[src/rtl/panel_io_if.sv]
// Front-panel pin bundle: raw KEY/SW/HPS inputs and conditioned outputs.
// pwm_duty exists only when LED_PWM_EN is defined.
interface panel_io_if #(
    parameter int LED_W = 10,
    parameter int BTN_W = 4
);
    logic [BTN_W-1:0] button_n_raw;
    logic [LED_W-1:0] dipsw_raw;
    logic [LED_W-1:0] hps_led;
`ifdef LED_PWM_EN
    logic [3:0]       pwm_duty;
`endif
    logic [LED_W-1:0] led_out;
    logic [BTN_W-1:0] button_clean;
    logic [BTN_W-1:0] button_event;
    logic [LED_W-1:0] dipsw_clean;
    logic [1:0]       mode;
    logic             paused;

    modport master (
`ifdef LED_PWM_EN
        output pwm_duty,
`endif
        output button_n_raw, dipsw_raw, hps_led,
        input  led_out, button_clean, button_event,
        input  dipsw_clean, mode, paused
    );

    modport slave (
`ifdef LED_PWM_EN
        input  pwm_duty,
`endif
        input  button_n_raw, dipsw_raw, hps_led,
        output led_out, button_clean, button_event,
        output dipsw_clean, mode, paused
    );
endinterface

[src/rtl/panel_io_ctrl.sv]
// Front-panel controller: debounce, press events, LED source select.
// Define LED_PWM_EN to add a 4-bit PWM brightness mask on led_out.
module panel_io_ctrl #(
    parameter int DEBOUNCE_CYCLES = 1000000,
    parameter int TICK_CYCLES     = 12500000,
    parameter int LED_W           = 10,
    parameter int BTN_W           = 4
) (
    input logic       clk_clk,
    input logic       reset_reset_n,
    panel_io_if.slave io
);
    localparam int NW = BTN_W + LED_W;
    localparam int DW = $clog2(DEBOUNCE_CYCLES);
    localparam int TW = (TICK_CYCLES > 1) ? $clog2(TICK_CYCLES) : 1;
    localparam logic [DW-1:0] DEB_LAST  = DW'(DEBOUNCE_CYCLES - 1);
    localparam logic [TW-1:0] TICK_LAST = TW'(TICK_CYCLES - 1);

    typedef enum logic [1:0] {
        M_HPS   = 2'd0,
        M_COUNT = 2'd1,
        M_SCAN  = 2'd2,
        M_SW    = 2'd3
    } mode_t;

    logic [1:0] rst_q;
    logic       rst_n;

    always_ff @(posedge clk_clk or negedge reset_reset_n) begin
        if (!reset_reset_n) rst_q <= '0;
        else                rst_q <= {rst_q[0], 1'b1};
    end
    assign rst_n = rst_q[1];

    // Buttons are inverted up front so every conditioned bit is active-high.
    logic [NW-1:0]    raw_in;
    logic [NW-1:0]    sync1, sync2, clean, clean_nxt;
    logic [DW-1:0]    stab [NW];
    logic [BTN_W-1:0] btn_event;

    assign raw_in = {io.dipsw_raw, ~io.button_n_raw};

    always_comb begin
        clean_nxt = clean;
        for (int i = 0; i < NW; i++) begin
            if (sync2[i] != clean[i] && stab[i] == DEB_LAST)
                clean_nxt[i] = sync2[i];
        end
    end

    always_ff @(posedge clk_clk or negedge rst_n) begin
        if (!rst_n) begin
            sync1     <= '0;
            sync2     <= '0;
            clean     <= '0;
            btn_event <= '0;
            for (int i = 0; i < NW; i++) stab[i] <= '0;
        end else begin
            sync1     <= raw_in;
            sync2     <= sync1;
            clean     <= clean_nxt;
            btn_event <= clean_nxt[BTN_W-1:0] & ~clean[BTN_W-1:0];
            for (int i = 0; i < NW; i++) begin
                if (sync2[i] == clean[i] || stab[i] == DEB_LAST)
                    stab[i] <= '0;
                else
                    stab[i] <= stab[i] + DW'(1);
            end
        end
    end

    mode_t            mode_q, mode_nxt;
    logic             paused_q;
    logic [TW-1:0]    presc;
    logic [LED_W-1:0] count;
    logic [LED_W-1:0] scan;
    logic             dir_up;
    logic             run;
    logic             tick;

    always_comb begin
        mode_nxt = M_HPS;
        unique case (mode_q)
            M_HPS:   mode_nxt = M_COUNT;
            M_COUNT: mode_nxt = M_SCAN;
            M_SCAN:  mode_nxt = M_SW;
            M_SW:    mode_nxt = M_HPS;
        endcase
    end

    assign run  = (mode_q == M_COUNT || mode_q == M_SCAN) && !paused_q;
    assign tick = run && (presc == TICK_LAST);

    always_ff @(posedge clk_clk or negedge rst_n) begin
        if (!rst_n) begin
            mode_q   <= M_HPS;
            paused_q <= 1'b0;
            presc    <= '0;
            count    <= '0;
            scan     <= LED_W'(1);
            dir_up   <= 1'b1;
        end else if (btn_event[0]) begin
            mode_q   <= mode_nxt;
            paused_q <= 1'b0;
            presc    <= '0;
            count    <= '0;
            scan     <= LED_W'(1);
            dir_up   <= 1'b1;
        end else begin
            if (btn_event[1]) paused_q <= !paused_q;
            if (tick) begin
                presc <= '0;
                if (mode_q == M_COUNT) begin
                    count <= count + LED_W'(1);
                end else begin
                    // Bounce at either end without repeating the end bit.
                    unique case (1'b1)
                        dir_up && scan[LED_W-1]: begin
                            scan   <= scan >> 1;
                            dir_up <= 1'b0;
                        end
                        dir_up && !scan[LED_W-1]:
                            scan <= scan << 1;
                        !dir_up && scan[0]: begin
                            scan   <= scan << 1;
                            dir_up <= 1'b1;
                        end
                        !dir_up && !scan[0]:
                            scan <= scan >> 1;
                    endcase
                end
            end else if (run) begin
                presc <= presc + TW'(1);
            end
        end
    end

    logic [LED_W-1:0] src;
    logic [LED_W-1:0] led_q;

    always_comb begin
        src = io.hps_led;
        unique case (mode_q)
            M_HPS:   src = io.hps_led;
            M_COUNT: src = count;
            M_SCAN:  src = scan;
            M_SW:    src = clean[NW-1:BTN_W];
        endcase
    end

`ifdef LED_PWM_EN
    logic [3:0] pwm_cnt;
    logic       pwm_on;

    // Duty 15 is forced fully on rather than 15/16.
    assign pwm_on = (pwm_cnt < io.pwm_duty) || (io.pwm_duty == 4'hF);

    always_ff @(posedge clk_clk or negedge rst_n) begin
        if (!rst_n) begin
            pwm_cnt <= '0;
            led_q   <= '0;
        end else begin
            pwm_cnt <= pwm_cnt + 4'd1;
            led_q   <= src & {LED_W{pwm_on}};
        end
    end
`else
    always_ff @(posedge clk_clk or negedge rst_n) begin
        if (!rst_n) led_q <= '0;
        else        led_q <= src;
    end
`endif

    assign io.led_out      = led_q;
    assign io.button_clean = clean[BTN_W-1:0];
    assign io.button_event = btn_event;
    assign io.dipsw_clean  = clean[NW-1:BTN_W];
    assign io.mode         = mode_q;
    assign io.paused       = paused_q;
endmodule
[src/flat_wrapper.sv]
// flat-port wrapper written by rule: the top's interface ports become plain ports
module panel_io_ctrl_flat 
#(
    parameter int DEBOUNCE_CYCLES = 1000000,
    parameter int TICK_CYCLES     = 12500000,
    parameter int LED_W           = 10,
    parameter int BTN_W           = 4
)
  (clk_clk, reset_reset_n, io_button_n_raw, io_dipsw_raw, io_hps_led, io_led_out, io_button_clean, io_button_event, io_dipsw_clean, io_mode, io_paused);
  panel_io_if #(.LED_W(LED_W), .BTN_W(BTN_W)) io_i ();
  input logic clk_clk;
  input logic reset_reset_n;
  input wire logic [$bits(io_i.button_n_raw)-1:0] io_button_n_raw;
  input wire logic [$bits(io_i.dipsw_raw)-1:0] io_dipsw_raw;
  input wire logic [$bits(io_i.hps_led)-1:0] io_hps_led;
  output wire logic [$bits(io_i.led_out)-1:0] io_led_out;
  output wire logic [$bits(io_i.button_clean)-1:0] io_button_clean;
  output wire logic [$bits(io_i.button_event)-1:0] io_button_event;
  output wire logic [$bits(io_i.dipsw_clean)-1:0] io_dipsw_clean;
  output wire logic [$bits(io_i.mode)-1:0] io_mode;
  output wire logic [$bits(io_i.paused)-1:0] io_paused;
  assign io_i.button_n_raw = io_button_n_raw;
  assign io_i.dipsw_raw = io_dipsw_raw;
  assign io_i.hps_led = io_hps_led;
  assign io_led_out = io_i.led_out;
  assign io_button_clean = io_i.button_clean;
  assign io_button_event = io_i.button_event;
  assign io_dipsw_clean = io_i.dipsw_clean;
  assign io_mode = io_i.mode;
  assign io_paused = io_i.paused;
  panel_io_ctrl #(.DEBOUNCE_CYCLES(DEBOUNCE_CYCLES), .TICK_CYCLES(TICK_CYCLES), .LED_W(LED_W), .BTN_W(BTN_W)) u_core (.clk_clk(clk_clk), .reset_reset_n(reset_reset_n), .io(io_i));
endmodule
[config.mk]
export PLATFORM = ihp-sg13g2
export DESIGN_NAME = panel_io_ctrl_flat
export DESIGN_NICKNAME = d
export VERILOG_FILES = /design/src/rtl/panel_io_if.sv /design/src/rtl/panel_io_ctrl.sv /design/src/flat_wrapper.sv
export SDC_FILE = /design/constraint.sdc
export NUM_CORES = 1
export LEC_CHECK = 0
export BUFFER_PORTS_ARGS = -buffer_cell sg13g2_buf_2
export CAP_MARGIN = 10
export CORE_ASPECT_RATIO = 0.9
export CORE_UTILIZATION = 50
export DETAILED_ROUTE_END_ITERATION = 8
export PLACE_DENSITY = 0.69
export SKIP_CTS_REPAIR_TIMING = 1
export SYNTH_ARGS = -nofsm -noshare
export SYNTH_HDL_FRONTEND = slang
export SYNTH_SLANG_ARGS = --single-unit
[constraint.sdc]
create_clock -name clk_clk -period 18 [get_ports clk_clk]
set_clock_uncertainty 0.05 [all_clocks]
set_input_delay 5.4 -clock clk_clk [delete_from_list [all_inputs] [get_ports clk_clk]]
set_output_delay 5.4 -clock clk_clk [all_outputs]
set_load 0.02 [all_outputs]
Word-level counts from Yosys, hierarchy flattened

Cells that the tools add are included.

Flip-flop bits (word level): 386

Add/sub/neg operators: 16
Equality and inequality tests: 47
Muxes and demuxes: 36
Bitwise gates (word level): 3
Reduce and logical (&&, ||, !) cells: 50

Operators by type and width:

| operator                                       | number |
|---|---|
| adder 20 x 1 -> 20 bit (second input constant) | 14 |
| == test 20 bit (second input constant)         | 14 |
| two-way mux 20 bit                             | 14 |
| two-way mux 24 bit                             | 3 |
| two-way mux 10 bit                             | 6 |
| one-hot mux 10 bit (4 select lines)            | 1 |
| adder 24 x 1 -> 24 bit (second input constant) | 1 |
| == test 24 bit (second input constant)         | 1 |
| logical AND 1 bit                              | 20 |
| one-hot mux 10 bit (2 select lines)            | 1 |
| logical OR 1 bit                               | 15 |
| == test 1 bit                                  | 14 |
| inequality test 1 bit                          | 14 |
| adder 10 x 1 -> 10 bit (second input constant) | 1 |
| two-way mux 1 bit                              | 9 |
| NOT 4 bit                                      | 2 |
| one-hot mux 2 bit (4 select lines)             | 1 |
| nonzero test 2 bit                             | 3 |
| nonzero test 3 bit                             | 2 |
| bitwise AND 4 bit                              | 1 |
| == test 2 bit (second input constant)          | 2 |
| zero test 1 bit                                | 4 |
| AND reduction 2 bit                            | 2 |
| OR reduction 2 bit                             | 2 |
| 5 further kinds                                | 5 |

Depth between registers and ports, before layout

Gate-level depths: netlist of run 1.

Word-level depth: 7
Gate-level depth with buffers: 11

Worst setup path after synthesis of run 1

OpenSTA, ideal clock, no wires.

Kind: input to register
From: input port io_hps_led[0]
To: register u_core.led_q[0], in the netlist u_core.io.led_out[0]
Data arrival time: 5554 ps
Data required time: 17825 ps
Path slack: 12271 ps
Cell stages on the path: 1
Path buffers: 0
Cells stage by stage: mux4_1

Cells in the longest elaborated chain, start to end: 1

RTL lines:

| what                                | RTL line             | RTL |
|---|---|---|
| from (decl)                         | flat_wrapper.sv:15   | `input wire logic [$bits(io_i.hps_led)-1:0] io_hps_led;` |
| one-hot mux 10 bit (4 select lines) | panel_io_ctrl.sv:143 | `unique case (mode_q)` |
| to (signal assigned)                | panel_io_ctrl.sv:170 | `else led_q <= src;` |
| to (decl)                           | panel_io_ctrl.sv:139 | `logic [LED_W-1:0] led_q;` |

No other way between the ends.
A chain may end at the register's enable or synchronous reset.

Worst setup path in the final report of run 1

From: register u_core.mode_q[1], in the netlist u_core.io.mode[1]
To: output port io_mode[1]

RTL lines:

| what                   | RTL line             | RTL |
|---|---|---|
| from (decl)            | panel_io_ctrl.sv:72  | `mode_t mode_q, mode_nxt;` |
| from (signal assigned) | panel_io_ctrl.sv:103 | `mode_q <= mode_nxt;` |
| to (decl)              | flat_wrapper.sv:20   | `output wire logic [$bits(io_i.mode)-1:0] io_mode;` |

No word-level cell between the ends.

==> impl_metrics.ini, run 1 <==
[clock_network]
cts_inserted_buffers = 58
clk_latency_ns = 0.28
clk_pin_slew_worst_paths_ns = 0.02
cts_tree = done
clock_sinks = 386
cts-root-buf = buf_16
cts_max_level = 3
cts.path.max_buffers = 3

[synthesis]
synth_commonest_cells = 386 x dfrbpq_1, 326 x nor2_1, 145 x xnor2_1
syn_nets = 2014
synth.area.top_cells = dfrbpq_1 53%, nor2_1 6.7%, xnor2_1 5.9%, xor2_1 5.6%, nand4_1 3.6%
avgSynthCellArea_um2 = 17.85
synthFlopType = dfrbpq_1
synth.distinct_cells = 35
synthCells = 1988
synth.top_cell.area_share_pct = 53.30
netlist_area_mm2 = 0.03548
ys_ff_latch = 386
synth_most_common_cell = dfrbpq_1
synthesis.yosys.warnings = 1
seq_area_frac_synth_pct = 53.30
synth_top_cell_by_area = dfrbpq_1

[timing]
postLayoutSetupSlackWorst_ns = 11.84
period_needed_ns = 6.161
finalCritPeriodShare_pct = 34.23
max_freq_mhz = 162.3
setup-violations-final = 0
drv_fanout = 0
worst_pin_slew_ns = 0.4980
finalSetupTns_ns = 0
rsz0062_at_grt = false
relSlewSlack_pct = 80.14
slew_violations = 0
hold_viol = 0

[placed_design]
pre_cts_ws_ns = 12.08
gp_routability_congestion = 0.4561
port-buffer-count = 56
post-dp-hpwl_mm = 36.09
dpl_cell_area_mm2 = 0.03433

[die]
ios = 57
dieArea_mm2 = 0.09085
die_w_um = 315.8
row_count = 66
initial_utilization_pct = 50.73
coreArea_mm2 = 0.06993
taps = 0
die_h_um = 287.7

[power_and_ir_drop]
leakage_nw = 2249
powerDensity_mw_per_mm2 = 53.50
ir_worst_vdd_mv = 0.9030
totalPowerFinal_mw = 1.997

[worst_setup_path]
cp_num_cells = 1
endpoint = io_mode[1]
path_cells = buf_2
r2r_cells = 7
reg2reg_slack_ns = 16.02
path_class = reg -> out
worst_setup_path_start_kind = flip-flop
max_stage_delay_ns = 0.27
worstPathRequired_ns = 12.55
critPathBufInv = 1
r2r-start = u_core.rst_q[1]
worstSetupEndpointType = output port
arrival_ns = 0.71
slowest_stage = dfrbpq_1
cp_max_fo = 6
cp-startpoint = u_core.io.mode[1]
worstReg2RegEnd = u_core.sync2[3]
critical_path.top_delay_family = flip-flops

[route]
drt_pass1_iterations = 4
drt_iter0_markers = 546
drtAntennaViolNets = 0
drt_wl_total_mm = 49.22
wl_per_cell_um = 24.74
drc = 0
vias_per_cell = 6.400
via_count = 12730

[finish]
n_antenna_cell = 0
fin_util_pct = 53.38
fin_nets = 2009
final_layout_size_suffix_gt1_share_pct = 7.843
final_cell_area_mm2 = 0.03733
area_growth_pct = 5.217

[job]
cap_violations = 0

[global_route]
grt_start_max_net_pins = 9
grt_pass1_wl_mm = 81.22
grt_overflow = 0
antenna_found_initial = 0
grt_usage_pct = 7.099
grt_pass1_vias = 13200

[min_path]
min-delay-start = u_core.sync1[4]
hp-class = reg -> reg

[status]
outcome = complete, no violations
## cells in the final DEF (no fill, tap or decap), drive strengths merged
cell type / Yosys / layout
xor2: 136 / 136
inv: 95 / 95
nand2b: 27 / 27
and3: 23 / 23
mux4: 10 / 10
tiehi: 1 / 1
a22oi: 5 / 5
nor3: 34 / 34
and2: 14 / 14
buf: 238 / 239
or4: 3 / 3
nand2: 123 / 123
nand4: 116 / 116
mux2: 18 / 18
nor2b: 20 / 20
nor4: 65 / 65
a221oi: 1 / 1
nand3b: 5 / 5
and4: 9 / 9
dfrbpq: 386 / 386
a21oi: 44 / 44
a21o: 1 / 1
or2: 8 / 8
nand3: 76 / 76
xnor2: 145 / 145
or3: 22 / 22
nor2: 328 / 328
o21ai: 35 / 35
## cell families after synthesis
| kind of cell | after synthesis | synth area share, % |
|---|---|---|
| and+or+nand+nor | 873 | 22.35 |
| other | 1 | 0.02046 |
| buffers and inverters | 333 | 8.505 |
| AOI/OAI and AO/OA | 86 | 2.326 |
| DFF | 386 | 53.30 |
| xor gates and xnor gates | 281 | 11.50 |
| muxes | 28 | 1.995 |
## state kept, by name (all words and copies together), names as in the netlist
register and count:
u_core.clean 14, u_core.count 10, u_core.dir_up 1, u_core.io.button_event 4, u_core.io.led_out 10, u_core.io.mode 2, u_core.io.paused 1, u_core.presc 24
u_core.rst_q 2, u_core.scan 10, u_core.stab 280, u_core.sync1 14, u_core.sync2 14
## per-stage QoR
step           cells  hold WS [ns]
2_1_floorplan   1988        0.1336
3_3_place_gp    1923        0.1362
3_5_place_dp    1923        0.1342
4_1_cts         1989        0.1412
5_1_grt         1989        0.1437
6_report        1989        0.1408
## area by class of cell
class	count	area, um2
repair buffers	173	1357
clock buffers	66	2994
inverters	95	517.1
flip-flops and latches	386	18910
multi-input cells	1268	13540
tie cells	1	7.258
fillers	3719	32610
## power breakdown
group / internal, mW / switching [mW]
clock: 0.532 / 0.252
combinational: 0.0106 / 0.0217
sequential: 1.17 / 0.00664
total: 1.71 / 0.281
## worst min-delay path by stage
stage / slack (ns) / cells after the start / end
floorplan: 0.13 / 0 / u_core.rst_q[1]
global placement: 0.14 / 0 / u_core.sync2[12]
detailed placement: 0.13 / 0 / u_core.sync2[4]
CTS: 0.14 / 0 / u_core.sync2[4]
global route: 0.14 / 0 / u_core.sync2[0]
finish: 0.14 / 0 / u_core.sync2[4]
## per-layer routing
| metal | vias to the layer above | routed length (um) | GRT usage (%) |
|---|---|---|---|
| Metal1 | 6776 | - | - |
| Metal2 | 5840 | 26960 | 17.47 |
| Metal3 | 113 | 21700 | 11.48 |
| Metal4 | 0 | 552 | 0 |
| Metal5 | - | 0 | 0 |
(Power assumes the default switching activity.)
==> inputs of run 2 (changes only) <==
==> constraint.sdc (replaced) <==
create_clock -name clk_clk -period 5.75 [get_ports clk_clk]
set_clock_uncertainty 0.05 [all_clocks]
set_input_delay 1.725 -clock clk_clk [delete_from_list [all_inputs] [get_ports clk_clk]]
set_output_delay 1.725 -clock clk_clk [all_outputs]
set_load 0.02 [all_outputs]
==> impl_metrics.ini, run 2 (synthesis results as in run 1) <==
[worst_setup_path]
critical_path.top_delay_family = flip-flops
path_cells = buf_2
path_class = reg -> out
slowest_stage = dfrbpq_1
worst_setup_path_start_kind = flip-flop
arrival_ns = 0.76
worstPathRequired_ns = 3.97
max_stage_delay_ns = 0.30
cp_max_fo = 8
worstSetupEndpointType = output port
critPathBufInv = 1

[status]
outcome = complete, no violations

[route]
drtAntennaViolNets = 0
drt_pass1_iterations = 4
wl_per_cell_um = 24.75
drc = 0
via_count = 12610
vias_per_cell = 6.345
drt_wl_total_mm = 49.18
drt_iter0_markers = 666

[timing]
finalSetupTns_ns = 0
worst_pin_slew_ns = 0.4985
rsz0062_at_grt = false
slew_violations = 0
max_freq_mhz = 394.0
finalCritPeriodShare_pct = 44.15
hold_viol = 0
relSlewSlack_pct = 80.12
setup-violations-final = 0
period_needed_ns = 2.538
hold_ws_ns = 0.1412
drv_fanout = 0

[min_path]
hp-class = reg -> reg

[finish]
top_register = u_core.stab
final_layout_size_suffix_gt1_share_pct = 8.002
n_antenna_cell = 0
reg_top3 = u_core.stab x280, u_core.presc x24
layout_commonest_cell = dfrbpq_1
layout_common_cells = 385 x dfrbpq_1, 326 x nor2_1, 145 x xnor2_1, 136 x xor2_1, 123 x nand2_1
fin_nets = 2007
largest_reg_flops = 280
area_growth_pct = 5.191

[clock_network]
cts_tree = done
cts-root-buf = buf_16
clk_latency_ns = 0.29
clock_sinks = 386
cts.path.max_buffers = 3
clk_pin_slew_worst_paths_ns = 0.02
cts_max_level = 3
cts_inserted_buffers = 58

[global_route]
grt_pass1_wl_mm = 81.34
grt_start_max_net_pins = 9
antenna_found_initial = 0
grt_pass1_vias = 13130
grt_overflow = 0
grt_usage_pct = 7.161

[die]
die_h_um = 287.7
dieArea_mm2 = 0.09085
coreArea_mm2 = 0.06993
row_count = 66
taps = 0
initial_utilization_pct = 50.73
die_w_um = 315.8
ios = 57

[job]
cap_violations = 0

[placed_design]
port-buffer-count = 56
gp_routability_congestion = 0.4571
post-dp-hpwl_mm = 36.34

[power_and_ir_drop]
ir_worst_vdd_mv = 1.985
powerDensity_mw_per_mm2 = 167.5
leakage_nw = 2264
## run 2: cell count changes in the layout (fill, tap and decap cells not counted), sizes merged
cell | before | now
buf | 239 | 237
## run 2: metal layers
layer   up-vias  GRT usage [%]  wire, um
Metal3      182          11.23     21130
Metal5        -              0         0
Metal1     6779              -         -
Metal2     5646          17.82     26970
Metal4        0         0.2361      1069
## run 2: stage by stage
step | area, um2 | setup WS (ns) | utilization [%] | power (mW) | instances
floorplan | 35480 | 2.070 | - | 3.828 | 1988
global placement | 34320 | 3.502 | 49.08 | 3.816 | 1921
detailed placement | 34320 | 3.494 | 49.08 | 3.820 | 1921
CTS | 37320 | 3.155 | 53.36 | 6.288 | 1987
global route | 37320 | 3.138 | 53.36 | 6.393 | 1987
finish | 37320 | 3.212 | 53.36 | 6.251 | 1987
## run 2: worst reg2reg max path: cells and delay by family (launching register included)
family | cells | stage delay (ns)
simple gates | 5 | 1.20
buf+inv | 2 | 0.34
flops | 1 | 0.22
## run 2: cell type report
cell class,count,area (um2)
Clock buffer,66,2994
Fill cell,3650,32620
Inverter,95,517.1
Multi-Input combinational cell,1268,13540
Sequential cell,386,18910
Tie cell,1,7.258
Timing Repair Buffer,171,1346
## run 2: path summary, 6_finish.rpt
kind                                   start                    to  slack (ns)  depth (start not counted)
hold reg to reg              u_core.sync1[4]       u_core.sync2[4]        0.14                          0
min in group asynchronous    u_core.rst_q[1]  u_core.io.led_out[8]        0.32                          0
hold / removal               u_core.sync1[4]       u_core.sync2[4]        0.14                          0
setup reg to reg            u_core.stab[240]      u_core.stab[257]        3.81                          7
setup / recovery           u_core.io.mode[1]            io_mode[1]        3.21                          1
max in group asynchronous    u_core.rst_q[1]      u_core.stab[215]        3.86                          7
## run 2: report_power, final
group | switching (mW) | total [mW] | internal (mW)
Clock | 0.794 | 2.46 | 1.67
Sequential | 0.0206 | 3.69 | 3.67
Combinational | 0.0669 | 0.101 | 0.0335
==> inputs of run 3 (changes only) <==
--- a/config.mk
+++ b/config.mk
@@ -5,6 +5,7 @@
 export SDC_FILE = /design/constraint.sdc
 export NUM_CORES = 1
 export LEC_CHECK = 0
+export ABC_AREA = 1
 export BUFFER_PORTS_ARGS = -buffer_cell sg13g2_buf_2
 export CAP_MARGIN = 10
 export CORE_ASPECT_RATIO = 0.9
==> constraint.sdc (replaced) <==
create_clock -name clk_clk -period 2.6 [get_ports clk_clk]
set_clock_uncertainty 0.05 [all_clocks]
set_input_delay 0.78 -clock clk_clk [delete_from_list [all_inputs] [get_ports clk_clk]]
set_output_delay 0.78 -clock clk_clk [all_outputs]
set_load 0.02 [all_outputs]
==> impl_metrics.ini, run 3 <==
[status]
outcome = complete, no violations

[synthesis]
seq_area_frac_synth_pct = 59.80
synthFlopType = dfrbpq_1
ys_ff_latch = 386
synth.area.top_cells = dfrbpq_1 60%, nor2_1 8.6%, nor3_1 7.7%, inv_1 5.1%, nand2_1 3.3%
avgSynthCellArea_um2 = 16.47
netlist_area_mm2 = 0.03162
syn_nets = 1946
synth_most_common_cell = dfrbpq_1
synth.distinct_cells = 33
synthesis.yosys.warnings = 1
synth.top_cell.area_share_pct = 59.80
synthCells = 1920
synth_top_cell_by_area = dfrbpq_1
synth_commonest_cells = 386 x dfrbpq_1, 375 x nor2_1, 296 x inv_1

[global_route]
grt_usage_pct = 7.120
grt_start_max_net_pins = 9
antenna_found_initial = 0
grt_pass1_wl_mm = 74.82
grt_pass1_vias = 13180
grt_overflow = 0

[min_path]
whs_path_depth = 0
hold_end = u_core.sync2[2]
min-delay-start = u_core.sync1[2]
hp-class = reg -> reg

[clock_network]
cts_tree = done
cts-root-buf = buf_8
clock_sinks = 386
clk_latency_ns = 0.33
cts_max_level = 3
clk_pin_slew_worst_paths_ns = 0.03
cts.path.max_buffers = 3
cts_inserted_buffers = 58

[worst_setup_path]
slowest_stage = nor2_1
critPathBufInv = 6
max_stage_delay_ns = 0.25
cp-startpoint = u_core.io.mode[1]
path_common_cell = nor2_1
path_cells = inv_1 > nor2_1 > inv_1 > a21oi_1 > inv_2 > nor2_1 > inv_1 > nor2_1 > nand2_1 > nand2_2 > inv_1 > nor2_1 > buf_1 > nor2_1 > a21oi_1
critical_path.top_delay_family = simple AND/OR/NAND/NOR gates
worst_setup_path_start_kind = flip-flop
r2r_cells = 15
worstPathRequired_ns = 2.76
r2r-start = u_core.io.mode[1]
arrival_ns = 2.18
worstSetupEndpointType = flip-flop
path_class = reg -> reg
worstReg2RegEnd = u_core.scan[3]
reg2reg_slack_ns = 0.57
cp_max_fo = 8

[timing]
max_freq_mhz = 493.8
setup-violations-final = 0
rsz0062_at_grt = false
hold_ws_ns = 0.1270
postLayoutSetupSlackWorst_ns = 0.5749
relSlewSlack_pct = 87.00
drv_fanout = 0
finalCritPeriodShare_pct = 77.89
hold_viol = 0
finalSetupTns_ns = 0
worst_pin_slew_ns = 0.3259
slew_violations = 0
period_needed_ns = 2.025

[job]
cap_violations = 0

[route]
vias_per_cell = 5.928
drt_wl_total_mm = 43.87
wl_metal2_mm = 24.11
drt_pass1_iterations = 4
wl_metal3_mm = 19.22
via_count = 12560
drtAntennaViolNets = 0
metal4_length_um = 527
drc = 0
drt_iter0_markers = 541
wl_per_cell_um = 20.70

[placed_design]
port-buffer-count = 56
dpl_cell_area_mm2 = 0.03270
post-dp-hpwl_mm = 33.02
pre_cts_ws_ns = 0.5973
placed_cells = 2053
gp_routability_congestion = 0.4790

[finish]
fin_nets = 2139
fin_cells = 2119
fin_util_pct = 57.27
area_growth_pct = 12.26
reg_top3 = u_core.stab x280, u_core.presc x24
largest_reg_flops = 280
layout_commonest_cell = dfrbpq_1
final_cell_area_mm2 = 0.03550
n_antenna_cell = 0
nFillCells = 3205
final_layout_size_suffix_gt1_share_pct = 12.32
top_register = u_core.stab
layout_common_cells = 385 x dfrbpq_1, 375 x nor2_1, 296 x inv_1, 269 x nor3_1, 145 x nand2_1

[die]
taps = 0
row_count = 62
dieArea_mm2 = 0.08210
die_w_um = 300.1
coreArea_mm2 = 0.06198
ios = 57
initial_utilization_pct = 51.02
die_h_um = 273.6

[power_and_ir_drop]
ir_worst_vdd_mv = 6.539
leakage_nw = 1856
totalPowerFinal_mw = 13.44
powerDensity_mw_per_mm2 = 378.5
## run 3: cell types whose count changed in the layout (fill, tap and decap cells not counted), sizes merged, moves of 14 or more
cell,delta
nor3,+267
nor2,+63
nand2b,-14
nand4,-90
nor4,-46
xor2,-125
nor2b,+31
xnor2,-141
nand3,-19
inv,+204
or3,-22
nand2,+70
a22oi,+18
and3,-18
## run 3: cells by family after synthesis
| logic type | after synthesis | share of synthesized area, % |
|---|---|---|
| AOI/OAI and AO/OA | 107 | 3.262 |
| xor gates and xnor gates | 15 | 0.6885 |
| buffers and inverters | 325 | 5.784 |
| DFF | 386 | 59.80 |
| muxes | 10 | 0.5738 |
| other | 1 | 0.02295 |
| and+or+nand+nor | 1076 | 29.87 |
## run 3: how the worst max path moves through the flow
stage / end / slack [ns] / depth (start not counted)
6_report: u_core.scan[3] / 0.57 / 15
5_1_grt: u_core.scan[5] / 0.33 / 15
4_1_cts: u_core.scan[5] / 0.59 / 15
3_5_place_dp: u_core.scan[5] / 0.60 / 15
3_3_place_gp: u_core.scan[4] / 0.70 / 15
2_1_floorplan: u_core.clean[0] / -1.08 / 0
## run 3: power breakdown
| part | total (mW) | switching (mW) | internal [mW] |
|---|---|---|---|
| Sequential | 8.12 | 0.0261 | 8.10 |
| Combinational | 0.219 | 0.152 | 0.0674 |
| Clock | 5.09 | 1.68 | 3.41 |
## run 3: layout make-up
cell class	instances	area [um2]	area share, %
multi-input cells	1208	10880	30.64
inverters	299	1633	4.600
flip-flops and latches	386	18910	53.27
repair buffers	159	1274	3.588
tie cells	1	7.258	0.02044
clock buffers	66	2798	7.881
## run 3: routing by layer
layer / part of all wire (%) / GRT usage [%]
Metal2: 55 / 17.39
Metal3: 44 / 11.58
Metal4: 1.2 / 0.09477
Metal5: 0.039 / 0
## run 3: worst register-to-register path: stages (launching register included)
cell and delay, ns:
dfrbpq_1 0.21, inv_1 0.07, nor2_1 0.15, inv_1 0.06
a21oi_1 0.11, inv_2 0.09, nor2_1 0.11, inv_1 0.05
nor2_1 0.11, nand2_1 0.11, nand2_2 0.10, inv_1 0.06
nor2_1 0.25, buf_1 0.24, nor2_1 0.07, a21oi_1 0.06
